`config.mk`:
```
export PLATFORM = ihp-sg13g2
export DESIGN_NAME = dmem_dump_reader_flat
export DESIGN_NICKNAME = d
export VERILOG_FILES = /design/src/rtl/dmem_dump_reader_if.sv /design/src/rtl/dmem_dump_reader.sv /design/src/flat_wrapper.sv
export SDC_FILE = /design/constraint.sdc
export NUM_CORES = 1
export LEC_CHECK = 0
export ABC_AREA = 1
export BUFFER_PORTS_ARGS = -buffer_cell sg13g2_buf_2
export CORE_UTILIZATION = 35
export DETAILED_ROUTE_END_ITERATION = 10
export PLACE_DENSITY = 0.57
export SLEW_MARGIN = 20
export SYNTH_ARGS = -nofsm -noshare
export SYNTH_HDL_FRONTEND = slang
export SYNTH_SLANG_ARGS = --single-unit
export TNS_END_PERCENT = 10
```
`constraint.sdc`:
```
create_clock -name clk -period 3.2 [get_ports clk]
set_input_delay 0.16 -clock clk [delete_from_list [all_inputs] [get_ports clk]]
set_output_delay 0.16 -clock clk [all_outputs]
set_load 0.005 [all_outputs]
```
`src/rtl/dmem_dump_reader_if.sv`:
```
// Bus bundle for dmem_dump_reader: the data-memory read port (address out,
// combinational read data in) and the valid/ready word stream toward the
// consumer. master = dump reader, slave = memory plus consumer.
interface dmem_dump_reader_if;
  logic [31:0] mem_adr;
  logic [31:0] mem_rdata;
  logic        out_valid;
  logic        out_ready;
  logic [31:0] out_data;
  logic [31:0] out_adr;

  modport master (
    output mem_adr,
    input  mem_rdata,
    output out_valid,
    input  out_ready,
    output out_data,
    output out_adr
  );

  modport slave (
    input  mem_adr,
    output mem_rdata,
    input  out_valid,
    output out_ready,
    input  out_data,
    input  out_adr
  );
endinterface

```
`src/rtl/dmem_dump_reader.sv`:
```
// dmem_dump_reader: while holding the CPU in reset, walks a word-aligned
// range of data memory and streams each word (with its byte address) over a
// valid/ready interface. Memory is only ever read; read data is combinational
// from mem_adr and is sampled one edge after the address was updated.
module dmem_dump_reader #(
  parameter int unsigned CNT_WIDTH = 16,
  parameter int unsigned ADDR_STEP = 4
) (
  input  logic                 clk,
  input  logic                 reset,
  input  logic                 start,
  input  logic                 abort,
  input  logic [31:0]          base_addr,
  input  logic [CNT_WIDTH-1:0] num_words,
  output logic                 hold_cpu,
  output logic                 busy,
  output logic                 done,
  dmem_dump_reader_if.master   bus
);

  typedef enum logic [1:0] {
    IDLE  = 2'd0,
    FETCH = 2'd1,
    SEND  = 2'd2,
    DONE  = 2'd3
  } state_t;

  localparam logic [CNT_WIDTH-1:0] CNT_ZERO = {CNT_WIDTH{1'b0}};
  localparam logic [CNT_WIDTH-1:0] CNT_ONE  = {{(CNT_WIDTH-1){1'b0}}, 1'b1};
  localparam logic [31:0]          ADDR_INC = 32'(ADDR_STEP);

  state_t                 state_r;
  logic [CNT_WIDTH-1:0]   cnt_r;
  logic [31:0]            mem_adr_r;
  logic [31:0]            out_data_r;
  logic [31:0]            out_adr_r;
  logic                   out_valid_r;
  logic                   hold_cpu_r;
  logic                   done_r;

  // Byte-offset bits of the base are deliberately discarded.
  logic unused_base_s;
  assign unused_base_s = ^base_addr[1:0];

  // Dump sequencer: state, address/counter walk, captured word and flags.
  always_ff @(posedge clk or negedge reset) begin
    if (!reset) begin
      state_r     <= IDLE;
      cnt_r       <= CNT_ZERO;
      mem_adr_r   <= 32'h0000_0000;
      out_data_r  <= 32'h0000_0000;
      out_adr_r   <= 32'h0000_0000;
      out_valid_r <= 1'b0;
      hold_cpu_r  <= 1'b0;
      done_r      <= 1'b0;
    end else begin
      // done is a single-cycle pulse raised only on the transition into DONE
      done_r <= 1'b0;
      case (state_r)
        IDLE: begin
          if (start) begin
            if (num_words != CNT_ZERO) begin
              mem_adr_r  <= {base_addr[31:2], 2'b00};
              cnt_r      <= num_words;
              hold_cpu_r <= 1'b1;
              state_r    <= FETCH;
            end else begin
              // empty dump: report completion without touching the CPU or memory
              done_r  <= 1'b1;
              state_r <= DONE;
            end
          end else begin
            state_r <= IDLE;
          end
        end

        FETCH: begin
          if (abort) begin
            out_valid_r <= 1'b0;
            hold_cpu_r  <= 1'b0;
            state_r     <= IDLE;
          end else begin
            // mem_adr has been stable for a full cycle, so read data is settled
            out_data_r  <= bus.mem_rdata;
            out_adr_r   <= mem_adr_r;
            out_valid_r <= 1'b1;
            state_r     <= SEND;
          end
        end

        SEND: begin
          if (abort) begin
            // abort wins over a same-cycle handshake
            out_valid_r <= 1'b0;
            hold_cpu_r  <= 1'b0;
            state_r     <= IDLE;
          end else if (out_valid_r && bus.out_ready) begin
            out_valid_r <= 1'b0;
            if (cnt_r == CNT_ONE) begin
              done_r  <= 1'b1;
              state_r <= DONE;
            end else begin
              // address wraps naturally modulo 2^32
              mem_adr_r <= mem_adr_r + ADDR_INC;
              cnt_r     <= cnt_r - CNT_ONE;
              state_r   <= FETCH;
            end
          end else begin
            // backpressure: word, address and valid stay put
            state_r <= SEND;
          end
        end

        DONE: begin
          hold_cpu_r <= 1'b0;
          state_r    <= IDLE;
        end

        default: begin
          out_valid_r <= 1'b0;
          hold_cpu_r  <= 1'b0;
          state_r     <= IDLE;
        end
      endcase
    end
  end

  assign busy          = (state_r == FETCH) || (state_r == SEND);
  assign hold_cpu      = hold_cpu_r;
  assign done          = done_r;
  assign bus.mem_adr   = mem_adr_r;
  assign bus.out_valid = out_valid_r;
  assign bus.out_data  = out_data_r;
  assign bus.out_adr   = out_adr_r;

endmodule

```
`src/flat_wrapper.sv`:
```
// flat-port wrapper written by rule: the top's interface ports become plain ports
module dmem_dump_reader_flat 
#(
  parameter int unsigned CNT_WIDTH = 16,
  parameter int unsigned ADDR_STEP = 4
)
  (clk, reset, start, abort, base_addr, num_words, hold_cpu, busy, done, bus_mem_adr, bus_mem_rdata, bus_out_valid, bus_out_ready, bus_out_data, bus_out_adr);
  dmem_dump_reader_if bus_i ();
  input  logic clk;
  input  logic reset;
  input  logic start;
  input  logic abort;
  input  logic [31:0] base_addr;
  input  logic [CNT_WIDTH-1:0] num_words;
  output logic hold_cpu;
  output logic busy;
  output logic done;
  output wire logic [$bits(bus_i.mem_adr)-1:0] bus_mem_adr;
  input wire logic [$bits(bus_i.mem_rdata)-1:0] bus_mem_rdata;
  output wire logic [$bits(bus_i.out_valid)-1:0] bus_out_valid;
  input wire logic [$bits(bus_i.out_ready)-1:0] bus_out_ready;
  output wire logic [$bits(bus_i.out_data)-1:0] bus_out_data;
  output wire logic [$bits(bus_i.out_adr)-1:0] bus_out_adr;
  assign bus_mem_adr = bus_i.mem_adr;
  assign bus_i.mem_rdata = bus_mem_rdata;
  assign bus_out_valid = bus_i.out_valid;
  assign bus_i.out_ready = bus_out_ready;
  assign bus_out_data = bus_i.out_data;
  assign bus_out_adr = bus_i.out_adr;
  dmem_dump_reader #(.CNT_WIDTH(CNT_WIDTH), .ADDR_STEP(ADDR_STEP)) u_core (.clk(clk), .reset(reset), .start(start), .abort(abort), .base_addr(base_addr), .num_words(num_words), .hold_cpu(hold_cpu), .busy(busy), .done(done), .bus(bus_i));
endmodule
```
# ---- Yosys cells after proc, flatten, opt, wreduce, memory -nomap -nowiden
# Index checks and enable logic that the tools add are counted.
dict set report word_totals {
  word_cells 66
  inputBits 85
  ff_bits 117
  out_inout_bits 100
}
dict set report op_classes {
  n_eq_ne 11
  reduce_logical 11
  bitwise 1
  addsub 2
  mux 33
}
# op count
set op_table {}
lappend op_table {{2-to-1 mux 32 bit} 5}
lappend op_table {{2-to-1 mux 16 bit} 5}
lappend op_table {{one-hot mux 32 bit (2 select lines)} 1}
lappend op_table {{adder 32 x 3 -> 32 bit (second input constant)} 1}
lappend op_table {{one-hot mux 16 bit (2 select lines)} 1}
lappend op_table {{equality test 16 x 1 -> 1 bit (second input constant)} 1}
lappend op_table {{nonzero test 16 bit} 1}
lappend op_table {{subtractor 16 x 1 -> 16 bit (second input constant)} 1}
lappend op_table {{2-to-1 mux 2 bit} 6}
lappend op_table {{2-to-1 mux 1 bit} 11}
lappend op_table {{one-hot mux 2 bit (4 select lines)} 1}
lappend op_table {{inequality test 2 x 1 -> 1 bit (second input constant)} 3}
lappend op_table {{inequality test 2 bit (second input constant)} 3}
lappend op_table {{AND reduction 6 bit} 1}
lappend op_table {{equality test 2 bit (second input constant)} 2}
lappend op_table {{one-hot mux 1 bit (2 select lines)} 2}
lappend op_table {{AND reduction 2 bit} 2}
lappend op_table {{nonzero test 2 bit} 2}
lappend op_table {{inequality test 3 x 2 -> 1 bit (second input constant)} 1}
lappend op_table {{one-hot mux 1 bit (3 select lines)} 1}
lappend op_table {{AND reduction 3 bit} 1}
lappend op_table {{equality test 2 x 1 -> 1 bit (second input constant)} 1}
lappend op_table {{zero test 2 bit} 1}
lappend op_table {{OR reduction 2 bit} 1}
lappend op_table {{other kinds (3)} 3}

# ---- Logic depth before layout (Yosys ltp)
# Gate-level depths: netlist of run 1.
dict set report depth {
  depth_word 5
  ltp_mapped 18
  depth_no_buf 17
}

# ---- Worst setup path before layout of run 1
# OpenSTA, ideal clock, no wires.
dict set report synth_timing {
  path_kind {register to register}
  startpoint {register u_core.mem_adr_r[3] (netlist: u_core.bus.mem_adr[3])}
  endpoint {register u_core.mem_adr_r[31] (netlist: u_core.bus.mem_adr[31])}
  required_time_ns 3.081
  period_less_slack_ns 2.339
  t_arrival_ns 2.221
  n_path_buf 1
  setup_slack_ns 0.861
  setup_time_ns 0.119
  path_stages_with_launch 19
  cell_sequence {dfrbpq_1 > nand2_2 > nor3_2 > nand4_1 > nor3_2 > nand4_1 > nor3_2 > nand4_1 > nor3_2 > nand3_1 > nor3_2 > nand3_1 > buf_4 > nor3_2 > nand2_1 > nand2_1 > nand3_1 > nand2_1 > nand2_2}
}
dict set report synth_between {
  elab_chain_cells 5
}
# item line
set synth_rtl {}
lappend synth_rtl {{start, declared} dmem_dump_reader.sv:34} ;# logic [31:0] mem_adr_r;
lappend synth_rtl {{start signal, assigned} dmem_dump_reader.sv:63} ;# mem_adr_r <= {base_addr[31:2], 2'b00};
lappend synth_rtl {{start signal, assigned} dmem_dump_reader.sv:104} ;# mem_adr_r <= mem_adr_r + ADDR_INC;
lappend synth_rtl {{adder 32 x 3 -> 32 bit} dmem_dump_reader.sv:104}
lappend synth_rtl {{2-to-1 mux 32 bit} dmem_dump_reader.sv:99} ;# if (cnt_r == CNT_ONE) begin
lappend synth_rtl {{2-to-1 mux 32 bit} dmem_dump_reader.sv:97} ;# end else if (out_valid_r && bus.out_ready) begin
lappend synth_rtl {{2-to-1 mux 32 bit} dmem_dump_reader.sv:92} ;# if (abort) begin
lappend synth_rtl {{one-hot mux 32 bit (2 select lines)} dmem_dump_reader.sv:59} ;# case (state_r)
# No other way between the ends. The select of a mux whose other input is x is not followed.
# A chain may end at the register's enable or synchronous reset.

# ---- Worst setup path in the final report of run 1
dict set report layout_timing {
  startpoint {register u_core.mem_adr_r[3] (netlist: u_core.bus.mem_adr[3])}
  endpoint {register u_core.mem_adr_r[29] (netlist: u_core.bus.mem_adr[29])}
}
# Same word-level chain as after synthesis.

==> run metrics, run 1 <==
CP dominant cell by count nor3_2; port bufs 178; nets 957; Die ar. 40720 um2; max-fanout violation count 1; Via Count 4980; CP Cell Sequence nand2_2 > nor3_2 > nand4_1 > nor3_2 > nand4_1 > nor3_2 > nand4_1 > nor3_2 > nand3_1 > nor3_2 > nand3_1 > buf_4 > buf_1 > nor2_1 > nor2_1 > o21ai_1 > nand2b_1 > o21ai_1; first-pass GRT wire length 37.02 mm; share of layout cells above drive strength 1 0.2712; RSZ-0062 raised after global routing false; Sink Count 113; final worst slack 395.9 ps; Final Max Tran Viols 0; worst-margin pin slew 254.3 ps; FF-to-FF path depth 18; maximum clock rate 356.6 MHz; Overflow after GRT 0; Die W 201.8 um; Tcrit/Tclk final 0.8763; Seq pwr share 0.469; Die Y 201.8 um; number of global-route vias before repair 5246; total CTS buffers 49; Leakage 0.9321 uW; run status complete, but fails checks; Critical Path AT 3050 ps; yosys warns 1; Root Buffer Master buf_8; Hold Crit Depth 3; clock slew at reported path FFs 20 ps; Critical Path Source Type register; # fillers 1524; ant diodes 0; clock share of power 0.313; post-route setup TNS 0 ps; global-route usage over all layers 0.07877; pwr dens 478.5 nW/um2; CP Max Fanout 4; antenna viol nets, final 0; top_reg_cell synth dfrbpq_1; Pwr Total 6647 uW; drt pass-1 iters 4; max cap viols 0; combinational share of power 0.218; Worst-Skew Late Latency 380 ps; P_sw 1618 uW; switch share 0.2435; Final Hold Viols 0; Crit path largest cell delay 250 ps; # DRC 0; mapped cell area 9738 um2; Avg Cell Area, Syn 17.30 um2; kind of critical path register to register; post-synthesis cell type count 26; htree depth 5; Setup-failing EPs final 0; largest net degree at the start of global routing 17; initial antenna violation count 0; Rows 43; WL final 24.16 mm; detailed placer's ending HPWL 18.32 mm; DP Worst Slack 326.1 ps; min cycle time layout 2804 ps; WL/cell 27.30 um; Worst path slowest cell nand4_1; Hold WC Path Type primary input to register; failing checks fanout limit; vias per cell 5.627; DR iter-0 viols 178; VDD IR-drop max 0.003759 V; area grow syn2layout 42.65%; Pint 5028 uW; number of well taps 0; Worst slew margin 0.8986; FF+latch count, synth 113; IO Pins 185; GPL Wtd Cong 0.5418; Cells after Synth 563; clk_skew 30.37 ps; Core ar. 26990 um2; type of element capturing the critical path register; Req. time, crit path 3440 ps; CTS tree built; post-cts sizing count 0; Initial Util 0.3607; sequential share of the synthesized area 0.5685; worst-case clock buffer depth 3
-- cells by family (layout without fill, tap and decap cells) --
group                  after synthesis  count (layout)  share of synthesized area
AND/OR/NAND/NOR                    159             159                     0.1364
other                                1               4                  0.0007453
multiplexers                        32              32                    0.05963
AO/OA/AOI/OAI                      156             156                     0.1548
XOR/XNOR                             8               8                    0.01193
flip-flops                         113             113                     0.5685
buffers and inverters               94             413                    0.06801
-- metrics by stage --
step | hold slack (ps) | area (um2) | util | cells
global placement | 277.9 | 11480 | 0.4251 | 769
floorplan | 257.0 | 9760 | - | 566
detailed placement | 280.1 | 11480 | 0.4251 | 769
global route | 9.196 | 13890 | 0.5146 | 885
finish | 21.57 | 13890 | 0.5146 | 885
CTS | 2.102 | 13750 | 0.5093 | 875
-- critical path, delay by kind of cell, from the launching register on --
kind / cells / cell delay (ps)
AO/OA/AOI/OAI: 2 / 130
buffers and inverters: 2 / 190
flip-flops: 1 / 200
AND/OR/NAND/NOR: 14 / 2170
-- path summary, 6_finish.rpt --
check                                                endpoint  slack [ps]                                from
hold / removal                   u_core.cnt_r[14]$_DFFE_PN0P_          20                       num_words[14]
max in group asynchronous  u_core.bus.mem_adr[10]$_DFFE_PN0P_        2370                               reset
min in group asynchronous  u_core.bus.out_data[3]$_DFFE_PN0P_         170                               reset
setup reg to reg           u_core.bus.mem_adr[29]$_DFFE_PN0P_         400   u_core.bus.mem_adr[3]$_DFFE_PN0P_
hold reg to reg            u_core.bus.out_adr[20]$_DFFE_PN0P_         290  u_core.bus.out_adr[20]$_DFFE_PN0P_
setup / recovery           u_core.bus.mem_adr[29]$_DFFE_PN0P_         400   u_core.bus.mem_adr[3]$_DFFE_PN0P_
-- Yosys cell counts (3+ instances only) --
| cell | count | area (um2) |
|---|---|---|
| inv_1 | 57 | 310.3 |
| dfrbpq_1 | 113 | 5536 |
| buf_8 | 4 | 94.35 |
| nor2b_1 | 3 | 27.22 |
| nand3_1 | 8 | 72.58 |
| mux2_1 | 32 | 580.6 |
| a22oi_1 | 17 | 184.4 |
| nor4_1 | 8 | 87.09 |
| buf_1 | 27 | 196.0 |
| xnor2_1 | 8 | 116.1 |
| nor2_1 | 28 | 203.2 |
| o21ai_1 | 99 | 898.1 |
| a21o_1 | 17 | 215.9 |
| nor3_2 | 6 | 97.98 |
| nand2b_1 | 16 | 145.2 |
| nand2_1 | 78 | 566.1 |
| a21oi_1 | 23 | 208.7 |
| nor3_1 | 3 | 27.22 |
| nand4_1 | 5 | 54.43 |
| inv_2 | 3 | 21.77 |
-- final cells by class --
cell class	count	area [um2]	area share
clock inverter	15	81.65	0.005878
sequential	113	5536	0.3985
clock buffer	49	1504	0.1083
inverter	61	342.9	0.02469
tie	4	29.03	0.002090
timing repair buffer	288	2865	0.2062
multi-input combinational	355	3533	0.2543
-- layout by cell type, fill, tap and decap left out, types with 17 or more instances in the layout --
cell,instances
nand2_1,78
o21ai_1,99
inv_1,72
a21o_1,17
mux2_1,32
buf_2,178
buf_8,33
a21oi_1,23
buf_1,60
dfrbpq_1,113
a22oi_1,17
nor2_1,28
dlygate4sd3_1,49
-- registers in the layout, indices dropped and copies added (netlist names) --
register / count
u_core.bus.mem_adr: 30
u_core.bus.out_adr: 30
u_core.bus.out_data: 32
u_core.bus.out_valid: 1
u_core.cnt_r: 16
u_core.done: 1
u_core.hold_cpu: 1
u_core.state_r: 2
-- power by group through the flow --
stage / combinational, uW / sequential, uW / clock [uW]
2_1_floorplan: 711 / 3070 / 0
3_3_place_gp: 1400 / 3110 / 0
3_5_place_dp: 1420 / 3120 / 0
4_1_cts: 1460 / 3120 / 2090
5_1_grt: 1620 / 3170 / 2190
6_report: 1450 / 3120 / 2080
-- layer usage --
layer	share of wire	routed length [um]	track usage
Metal2	0.58	14120	0.2098
Metal3	0.40	9600	0.1146
Metal4	0.018	429	0.001731
Metal5	0.00017	4	0
-- repair_timing --
item,CTS,global route
hold buffers,42,7
setup endpoints to repair,0,2
endpoints found under the hold margin,41,7
setup buffers,0,3
Note: power is estimated with default switching activity, not from simulation.
==> run 2: changes to the inputs <==
--- a/config.mk
+++ b/config.mk
@@ -8,9 +8,10 @@
 export ABC_AREA = 1
 export BUFFER_PORTS_ARGS = -buffer_cell sg13g2_buf_2
 export CORE_UTILIZATION = 35
+export CTS_BUF_LIST = sg13g2_buf_4 sg13g2_buf_8
 export DETAILED_ROUTE_END_ITERATION = 10
 export PLACE_DENSITY = 0.57
-export SLEW_MARGIN = 20
+export SLEW_MARGIN = 25
 export SYNTH_ARGS = -nofsm -noshare
 export SYNTH_HDL_FRONTEND = slang
 export SYNTH_SLANG_ARGS = --single-unit
==> constraint.sdc (replaced) <==
create_clock -name clk -period 3.2 [get_ports clk]
set_input_delay 0.64 -clock clk [delete_from_list [all_inputs] [get_ports clk]]
set_output_delay 0.64 -clock clk [all_outputs]
set_load 0.005 [all_outputs]
==> run 2 against run 1 <==
Compared with the run above: the flow still finishes with violations (fanout limit); via count shrank 3.8%; utilization shrank 4.2 points; first-iteration DRC count is 17% higher; worst setup slack lost 19 ps; combinational power shrank 3%; sequential share of layout area grew 3.6 points; worst hold slack improved by 270 ps; final area fell by 8.2%; final cell count down 5.4%; critical path type unchanged.
==> run metrics, run 2 (synthesis gave the netlist of run 1 again) <==
Final Max Tran Viols 0 (unchanged); share of layout cells above drive strength 1 0.2879 (was 0.2712); Rows 43 (unchanged); ant diodes 0 (unchanged); total CTS buffers 49 (unchanged); DP Worst Slack 252.8 ps (was 326.1 ps); clock slew at reported path FFs 20 ps (about the same); Worst path slowest cell nand4_1 (unchanged); fin cells 837 (was 885); area post-placement 11490 um2 (was 11480 um2); pwr dens 482.6 nW/um2 (was 478.5 nW/um2); Worst slew margin 0.9012 (was 0.8986); post-route setup TNS 0 ps (unchanged); Tcrit/Tclk final 0.8821 (was 0.8763); type of element capturing the critical path register (unchanged); worst-case clock buffer depth 3 (unchanged); antenna viol nets, final 0 (unchanged); CTS tree built (unchanged); Pint 4632 uW (was 5028 uW); global-route usage over all layers 0.07660 (was 0.07877); CP Cell Sequence nand2_2 > nor3_2 > nand4_1 > nor3_2 > nand4_1 > nor3_2 > nand4_1 > nor3_2 > nand3_1 > nor3_2 > nand3_1 > buf_4 > nor3_2 > nand2_1 > nand2_1 > nand3_1 > nand2_1 > nand2_2 (was nand2_2 > nor3_2 > nand4_1 > nor3_2 > nand4_1 > nor3_2 > nand4_1 > nor3_2 > nand3_1 > nor3_2 > nand3_1 > buf_4 > buf_1 > nor2_1 > nor2_1 > o21ai_1 > nand2b_1 > o21ai_1); failing checks fanout limit (unchanged); Crit path largest cell delay 250 ps (about the same); Core ar. 26990 um2 (unchanged); vias per cell 5.723 (was 5.627); first-pass GRT wire length 35.74 mm (was 37.02 mm); Die ar. 40720 um2 (unchanged); CP Max Fanout 5 (was 4); run status complete, but fails checks (unchanged); Post-CTS Hold Buffers 0 (was 42); largest net degree at the start of global routing 17 (unchanged); Final Hold Viols 0 (unchanged); Critical Path Source Type register (unchanged); IO Pins 185 (unchanged); Critical Path AT 3000 ps (was 3050 ps); max reg flops 32 (unchanged); # fillers 1615 (was 1524); Via Count 4790 (was 4980); P_sw 1521 uW (was 1618 uW); CP dominant cell by count nor3_2 (unchanged); Worst-Skew Late Latency 300 ps (was 380 ps); Sink Count 113 (unchanged); Setup-failing EPs final 0 (unchanged); Req. time, crit path 3380 ps (was 3440 ps); # DRC 0 (unchanged); clk_skew 8.296 ps (was 30.37 ps); worst-margin pin slew 247.7 ps (was 254.3 ps); DR iter-0 viols 208 (was 178); Die Y 201.8 um (unchanged); most frequent cells in the layout buf_2, dfrbpq_1, o21ai_1 (unchanged); final worst slack 377.3 ps (was 395.9 ps); maximum clock rate 354.3 MHz (was 356.6 MHz); post-cts sizing count 0 (unchanged); combinational share of power 0.228 (was 0.218); nets 909 (was 957); Leakage 0.9720 uW (was 0.9321 uW); area grow syn2layout 30.95% (was 42.65%); detailed placer's ending HPWL 18.59 mm (was 18.32 mm); clock share of power 0.267 (was 0.313); RSZ-0062 raised after global routing false (unchanged); max-fanout violation count 1 (unchanged); GPL Wtd Cong 0.5413 (was 0.5418); number of well taps 0 (unchanged); Root Buffer Master buf_8 (unchanged); htree depth 5 (unchanged); Hold WC Path Type register to register (was primary input to register); drt pass-1 iters 4 (unchanged); VDD IR-drop max 0.004614 V (was 0.003759 V); commonest non-fill, non-tap cell in the layout buf_2 (unchanged); switch share 0.2472 (was 0.2435); Initial Util 0.3607 (unchanged); post-route cell area 12750 um2 (was 13890 um2); number of global-route vias before repair 4984 (was 5246); Die W 201.8 um (unchanged); initial antenna violation count 0 (unchanged); Placed Instances 770 (was 769); WL/cell 27.93 um (was 27.30 um); min cycle time layout 2823 ps (was 2804 ps); port bufs 178 (unchanged); max cap viols 0 (unchanged); Overflow after GRT 0 (unchanged); Seq pwr share 0.505 (was 0.469); WL final 23.38 mm (was 24.16 mm); kind of critical path register to register (unchanged)
## run 2: area by class of cell
type / instances / area, um2 / share of cell area
clock buffers: 49 / 1156 / 0.09064
inverters: 61 / 342.9 / 0.02689
clock inverters: 15 / 81.65 / 0.006403
tie cells: 4 / 29.03 / 0.002277
repair buffers: 240 / 2074 / 0.1626
multi-input cells: 355 / 3533 / 0.2770
flip-flops and latches: 113 / 5536 / 0.4341
## run 2: repair_timing
action                                 4_1_cts  5_1_grt
setup endpoints to repair                    0        2
setup buffers                                0        3
endpoints found under the hold margin        0        0
## run 2: worst paths after layout
path / start / cells after the start / slack (ps) / endpoint
setup / recovery: u_core.bus.mem_adr[2]$_DFFE_PN0P_ / 18 / 380 / u_core.bus.mem_adr[31]$_DFFE_PN0P_
hold / removal: u_core.bus.out_adr[7]$_DFFE_PN0P_ / 2 / 290 / u_core.bus.out_adr[7]$_DFFE_PN0P_
setup reg to reg: u_core.bus.mem_adr[2]$_DFFE_PN0P_ / 18 / 380 / u_core.bus.mem_adr[31]$_DFFE_PN0P_
hold reg to reg: u_core.bus.out_adr[7]$_DFFE_PN0P_ / 2 / 290 / u_core.bus.out_adr[7]$_DFFE_PN0P_
max in group asynchronous: reset / 4 / 1840 / u_core.bus.out_adr[5]$_DFFE_PN0P_
min in group asynchronous: reset / 1 / 610 / u_core.bus.out_data[3]$_DFFE_PN0P_
## run 2: metrics by stage
stage,power [uW],util,hold WS [ps]
6_report,6154,0.4724,286.9
5_1_grt,6483,0.4724,305.8
3_3_place_gp,4506,0.4255,277.3
2_1_floorplan,3782,-,270.0
3_5_place_dp,4545,0.4255,280.6
4_1_cts,6210,0.4713,288.8
## run 2: power groups by stage
stage          logic [uW]  clock network (uW)  registers (uW)
2_1_floorplan         711                   0            3070
3_3_place_gp         1400                   0            3100
3_5_place_dp         1420                   0            3130
4_1_cts              1430                1660            3120
5_1_grt              1580                1740            3170
6_report             1400                1640            3110
## run 2: metal layers
metal | global-route usage | routed length, um
Metal2 | 0.2010 | 13450
Metal3 | 0.1134 | 9537
Metal4 | 0.002056 | 395
Metal5 | 0 | 0
## run 2: critical path: cells and delay by family (launching register included)
family / cells / cell delay [ps]
flip-flops: 1 / 200
buffers and inverters: 1 / 110
AND/OR/NAND/NOR: 17 / 2390
==> run 3: changes to the inputs <==
--- a/config.mk
+++ b/config.mk
@@ -5,8 +5,8 @@
 export SDC_FILE = /design/constraint.sdc
 export NUM_CORES = 1
 export LEC_CHECK = 0
-export ABC_AREA = 1
 export BUFFER_PORTS_ARGS = -buffer_cell sg13g2_buf_2
+export CORE_MARGIN = 18
 export CORE_UTILIZATION = 35
 export CTS_BUF_LIST = sg13g2_buf_4 sg13g2_buf_8
 export DETAILED_ROUTE_END_ITERATION = 10
==> run 3 against run 2 <==
Compared with the run above: the run still ends with fanout limit unresolved; total power is 8.5% lower; combinational power shrank 24%; sequential power down 6%; synthesized cell count decreased by 1.1%; fmax up 41%; wire length is 2.8% higher; count of clock-buffer cells in the layout unchanged.
==> run metrics, run 3 <==
Post-synth top cells dfrbpq_1, o21ai_1, mux2_1 (was dfrbpq_1, o21ai_1, nand2_1); CP Max Fanout 8 (was 5); WL final 24.03 mm (was 23.38 mm); worst-case clock buffer depth 3 (unchanged); Worst slew margin 0.8309 (was 0.9012); Initial Util 0.3588 (was 0.3607); nets 887 (was 909); Worst-Skew Late Latency 300 ps (about the same); Req. time, crit path 3370 ps (was 3380 ps); Tcrit/Tclk final 0.6235 (was 0.8821); Die Y 206.2 um (was 201.8 um); mux cell area share after synthesis 0.1127 (was 0.05963); first-pass GRT wire length 36.20 mm (was 35.74 mm); largest family of logic cells by synthesized area compound AO/OA/AOI/OAI gates (unchanged); DP Worst Slack 861.1 ps (was 252.8 ps); post-route setup TNS 0 ps (unchanged); commonest non-fill, non-tap cell in the layout buf_2 (unchanged); initial antenna violation count 0 (unchanged); Overflow after GRT 0 (unchanged); ant diodes 0 (unchanged); yosys warns 1 (unchanged); Hold WC Path Type register to register (unchanged); run status complete, but fails checks (unchanged); top_reg_cell synth dfrbpq_1 (unchanged); drt pass-1 iters 5 (was 4); FF+latch count, synth 113 (unchanged); vias per cell 6.261 (was 5.723); Cells after Synth 557 (was 563); Leakage 1.034 uW (was 0.9720 uW); Most Crowded Layer GR Metal2 (unchanged); Post-CTS Hold Buffers 0 (unchanged); Die ar. 42520 um2 (was 40720 um2); detailed placer's ending HPWL 18.87 mm (was 18.59 mm); max cap viols 0 (unchanged); pwr dens 431.3 nW/um2 (was 482.6 nW/um2); Top delay family on crit path buffers and inverters (was simple AND/OR/NAND/NOR gates); kind of critical path primary input to register (was register to register); most frequent cells in the layout buf_2, dfrbpq_1, o21ai_1 (unchanged); max-fanout violation count 1 (unchanged); Avg Cell Area, Syn 18.21 um2 (was 17.30 um2); Critical Path Source Type primary input (was register); post-synth top area share 0.5459 (was 0.5685); RSZ-0062 raised after global routing false (unchanged); port bufs 178 (unchanged); antenna viol nets, final 0 (unchanged); GRT Metal4 Usage 0 (was 0.002056); Metal3 Usage GRT 0.1280 (was 0.1134); worst-margin pin slew 423.9 ps (was 247.7 ps); Die W 206.2 um (was 201.8 um); DR iter-0 viols 324 (was 208); Core ar. 28260 um2 (was 26990 um2); post-route cell area 13060 um2 (was 12750 um2); Compound-Gate Fraction of Synth Area 0.1543 (was 0.1548); Pwr Total 5632 uW (was 6154 uW); Rows 44 (was 43); sequential share of the synthesized area 0.5459 (was 0.5685); Setup-failing EPs final 0 (unchanged); count leader, synth dfrbpq_1 (unchanged); Crit path largest cell delay 240 ps (was 250 ps); max reg flops 32 (unchanged); Multi-input gate area 4024 um2 (was 3533 um2); share of layout cells above drive strength 1 0.2859 (was 0.2879); largest net degree at the start of global routing 17 (unchanged); global-route usage over all layers 0.07472 (was 0.07660); GPL Wtd Cong 0.5280 (was 0.5413); min cycle time layout 1995 ps (was 2823 ps); area post-placement 11820 um2 (was 11490 um2); post-synthesis cell type count 27 (was 26); CTS tree built (unchanged); # DRC 0 (unchanged); xor/xnor share of the synthesized area 0 (was 0.01193); area leader, netlist dfrbpq_1 (unchanged); CP Buf/Inv Count 4 (was 1); Seq. cell area 5536 um2 (unchanged); GR Layer Usage Metal2 0.1755 (was 0.2010); Final Hold Viols 0 (unchanged); simple-gate share of the synthesized area 0.1297 (was 0.1364); IO Pins 185 (unchanged); clk_skew 12.55 ps (was 8.296 ps); Via Count 5103 (was 4790); htree depth 5 (unchanged); setup bufs post-CTS 0 (unchanged); WL/cell 29.48 um (was 27.93 um); mapped cell area 10140 um2 (was 9738 um2); number of well taps 0 (unchanged); VDD IR-drop max 0.003329 V (was 0.004614 V); synth top area cells dfrbpq_1, mux2_1, o21ai_1, a21oi_1, a22oi_1 (was dfrbpq_1, o21ai_1, mux2_1, nand2_1, inv_1); Root Buffer Master buf_8 (unchanged); post-cts sizing count 0 (unchanged); type of element capturing the critical path register (unchanged); Worst path slowest cell nand4_1 (unchanged); final worst slack 1205 ps (was 377.3 ps); Final Max Tran Viols 0 (unchanged); clock slew at reported path FFs 20 ps (about the same); number of global-route vias before repair 5321 (was 4984); maximum clock rate 501.2 MHz (was 354.3 MHz); failing checks fanout limit (unchanged); Critical Path AT 2170 ps (was 3000 ps); # fillers 1677 (was 1615); Sink Count 113 (unchanged); total CTS buffers 49 (unchanged); area grow syn2layout 28.77% (was 30.95%); CP Cell Sequence buf_2 > nor4_1 > nand4_1 > nand3_1 > o21ai_1 > buf_1 > buf_1 > buf_1 > a21oi_1 > a21oi_1 (was nand2_2 > nor3_2 > nand4_1 > nor3_2 > nand4_1 > nor3_2 > nand4_1 > nor3_2 > nand3_1 > nor3_2 > nand3_1 > buf_4 > nor3_2 > nand2_1 > nand2_1 > nand3_1 > nand2_1 > nand2_2); CP dominant cell by count buf_1 (was nor3_2)
run 3: final cells by class:
| cell class | count | share of cell area |
|---|---|---|
| inverter | 28 | 0.01167 |
| sequential | 113 | 0.4239 |
| timing repair buffer | 242 | 0.1592 |
| multi-input combinational | 364 | 0.3082 |
| clock buffer | 49 | 0.08851 |
| tie | 4 | 0.002223 |
| clock inverter | 15 | 0.006253 |
run 3: kinds of logic after synthesis:
group / after synthesis
mux: 63
other cells: 1
compound gates: 163
flops: 113
simple gates: 138
buf+inv: 79
run 3: power breakdown:
group          internal [uW]  switching (uW)
registers               2630             300
logic                    571             493
clock network           1130             509
total                   4330            1300
run 3: per-layer routing:
layer | wire, um | part of all wire | vias up
Metal2 | 11600 | 0.48 | 2369
Metal4 | 827 | 0.034 | 0
Metal5 | 0 | 0 | -
Metal3 | 11600 | 0.48 | 154
Metal1 | - | - | 2580
run 3: worst register-to-register path: stages, from the launching register on:
cell      delay (ps)
dfrbpq_1         250
buf_1            180
nand2b_1         100
nor3_1           130
inv_1             60
o21ai_1          350
buf_1            250
buf_1            180
buf_1            180
nand2_1           70
a22oi_1           80
run 3: worst paths after layout:
check / slack [ps] / startpoint / end / cells past startpoint
max: 1200 / num_words[3] / u_core.bus.mem_adr[27]$_DFFE_PN0P_ / 10
min: 310 / u_core.bus.out_adr[4]$_DFFE_PN0P_ / u_core.bus.out_adr[4]$_DFFE_PN0P_ / 1
max reg2reg: 1240 / u_core.state_r[1]$_DFF_PN0_ / u_core.bus.mem_adr[18]$_DFFE_PN0P_ / 10
min reg2reg: 310 / u_core.bus.out_adr[4]$_DFFE_PN0P_ / u_core.bus.out_adr[4]$_DFFE_PN0P_ / 1
max in group asynchronous: 1870 / reset / u_core.bus.mem_adr[29]$_DFFE_PN0P_ / 4
min in group asynchronous: 570 / reset / u_core.bus.mem_adr[24]$_DFFE_PN0P_ / 1
run 3: per-stage QoR:
step	util	hold slack, ps	std cells
6_report	0.4621	312.8	815
3_3_place_gp	0.4183	297.4	751
4_1_cts	0.4621	316.6	815
2_1_floorplan	-	279.9	560
3_5_place_dp	0.4183	307.1	751
5_1_grt	0.4621	324.2	815
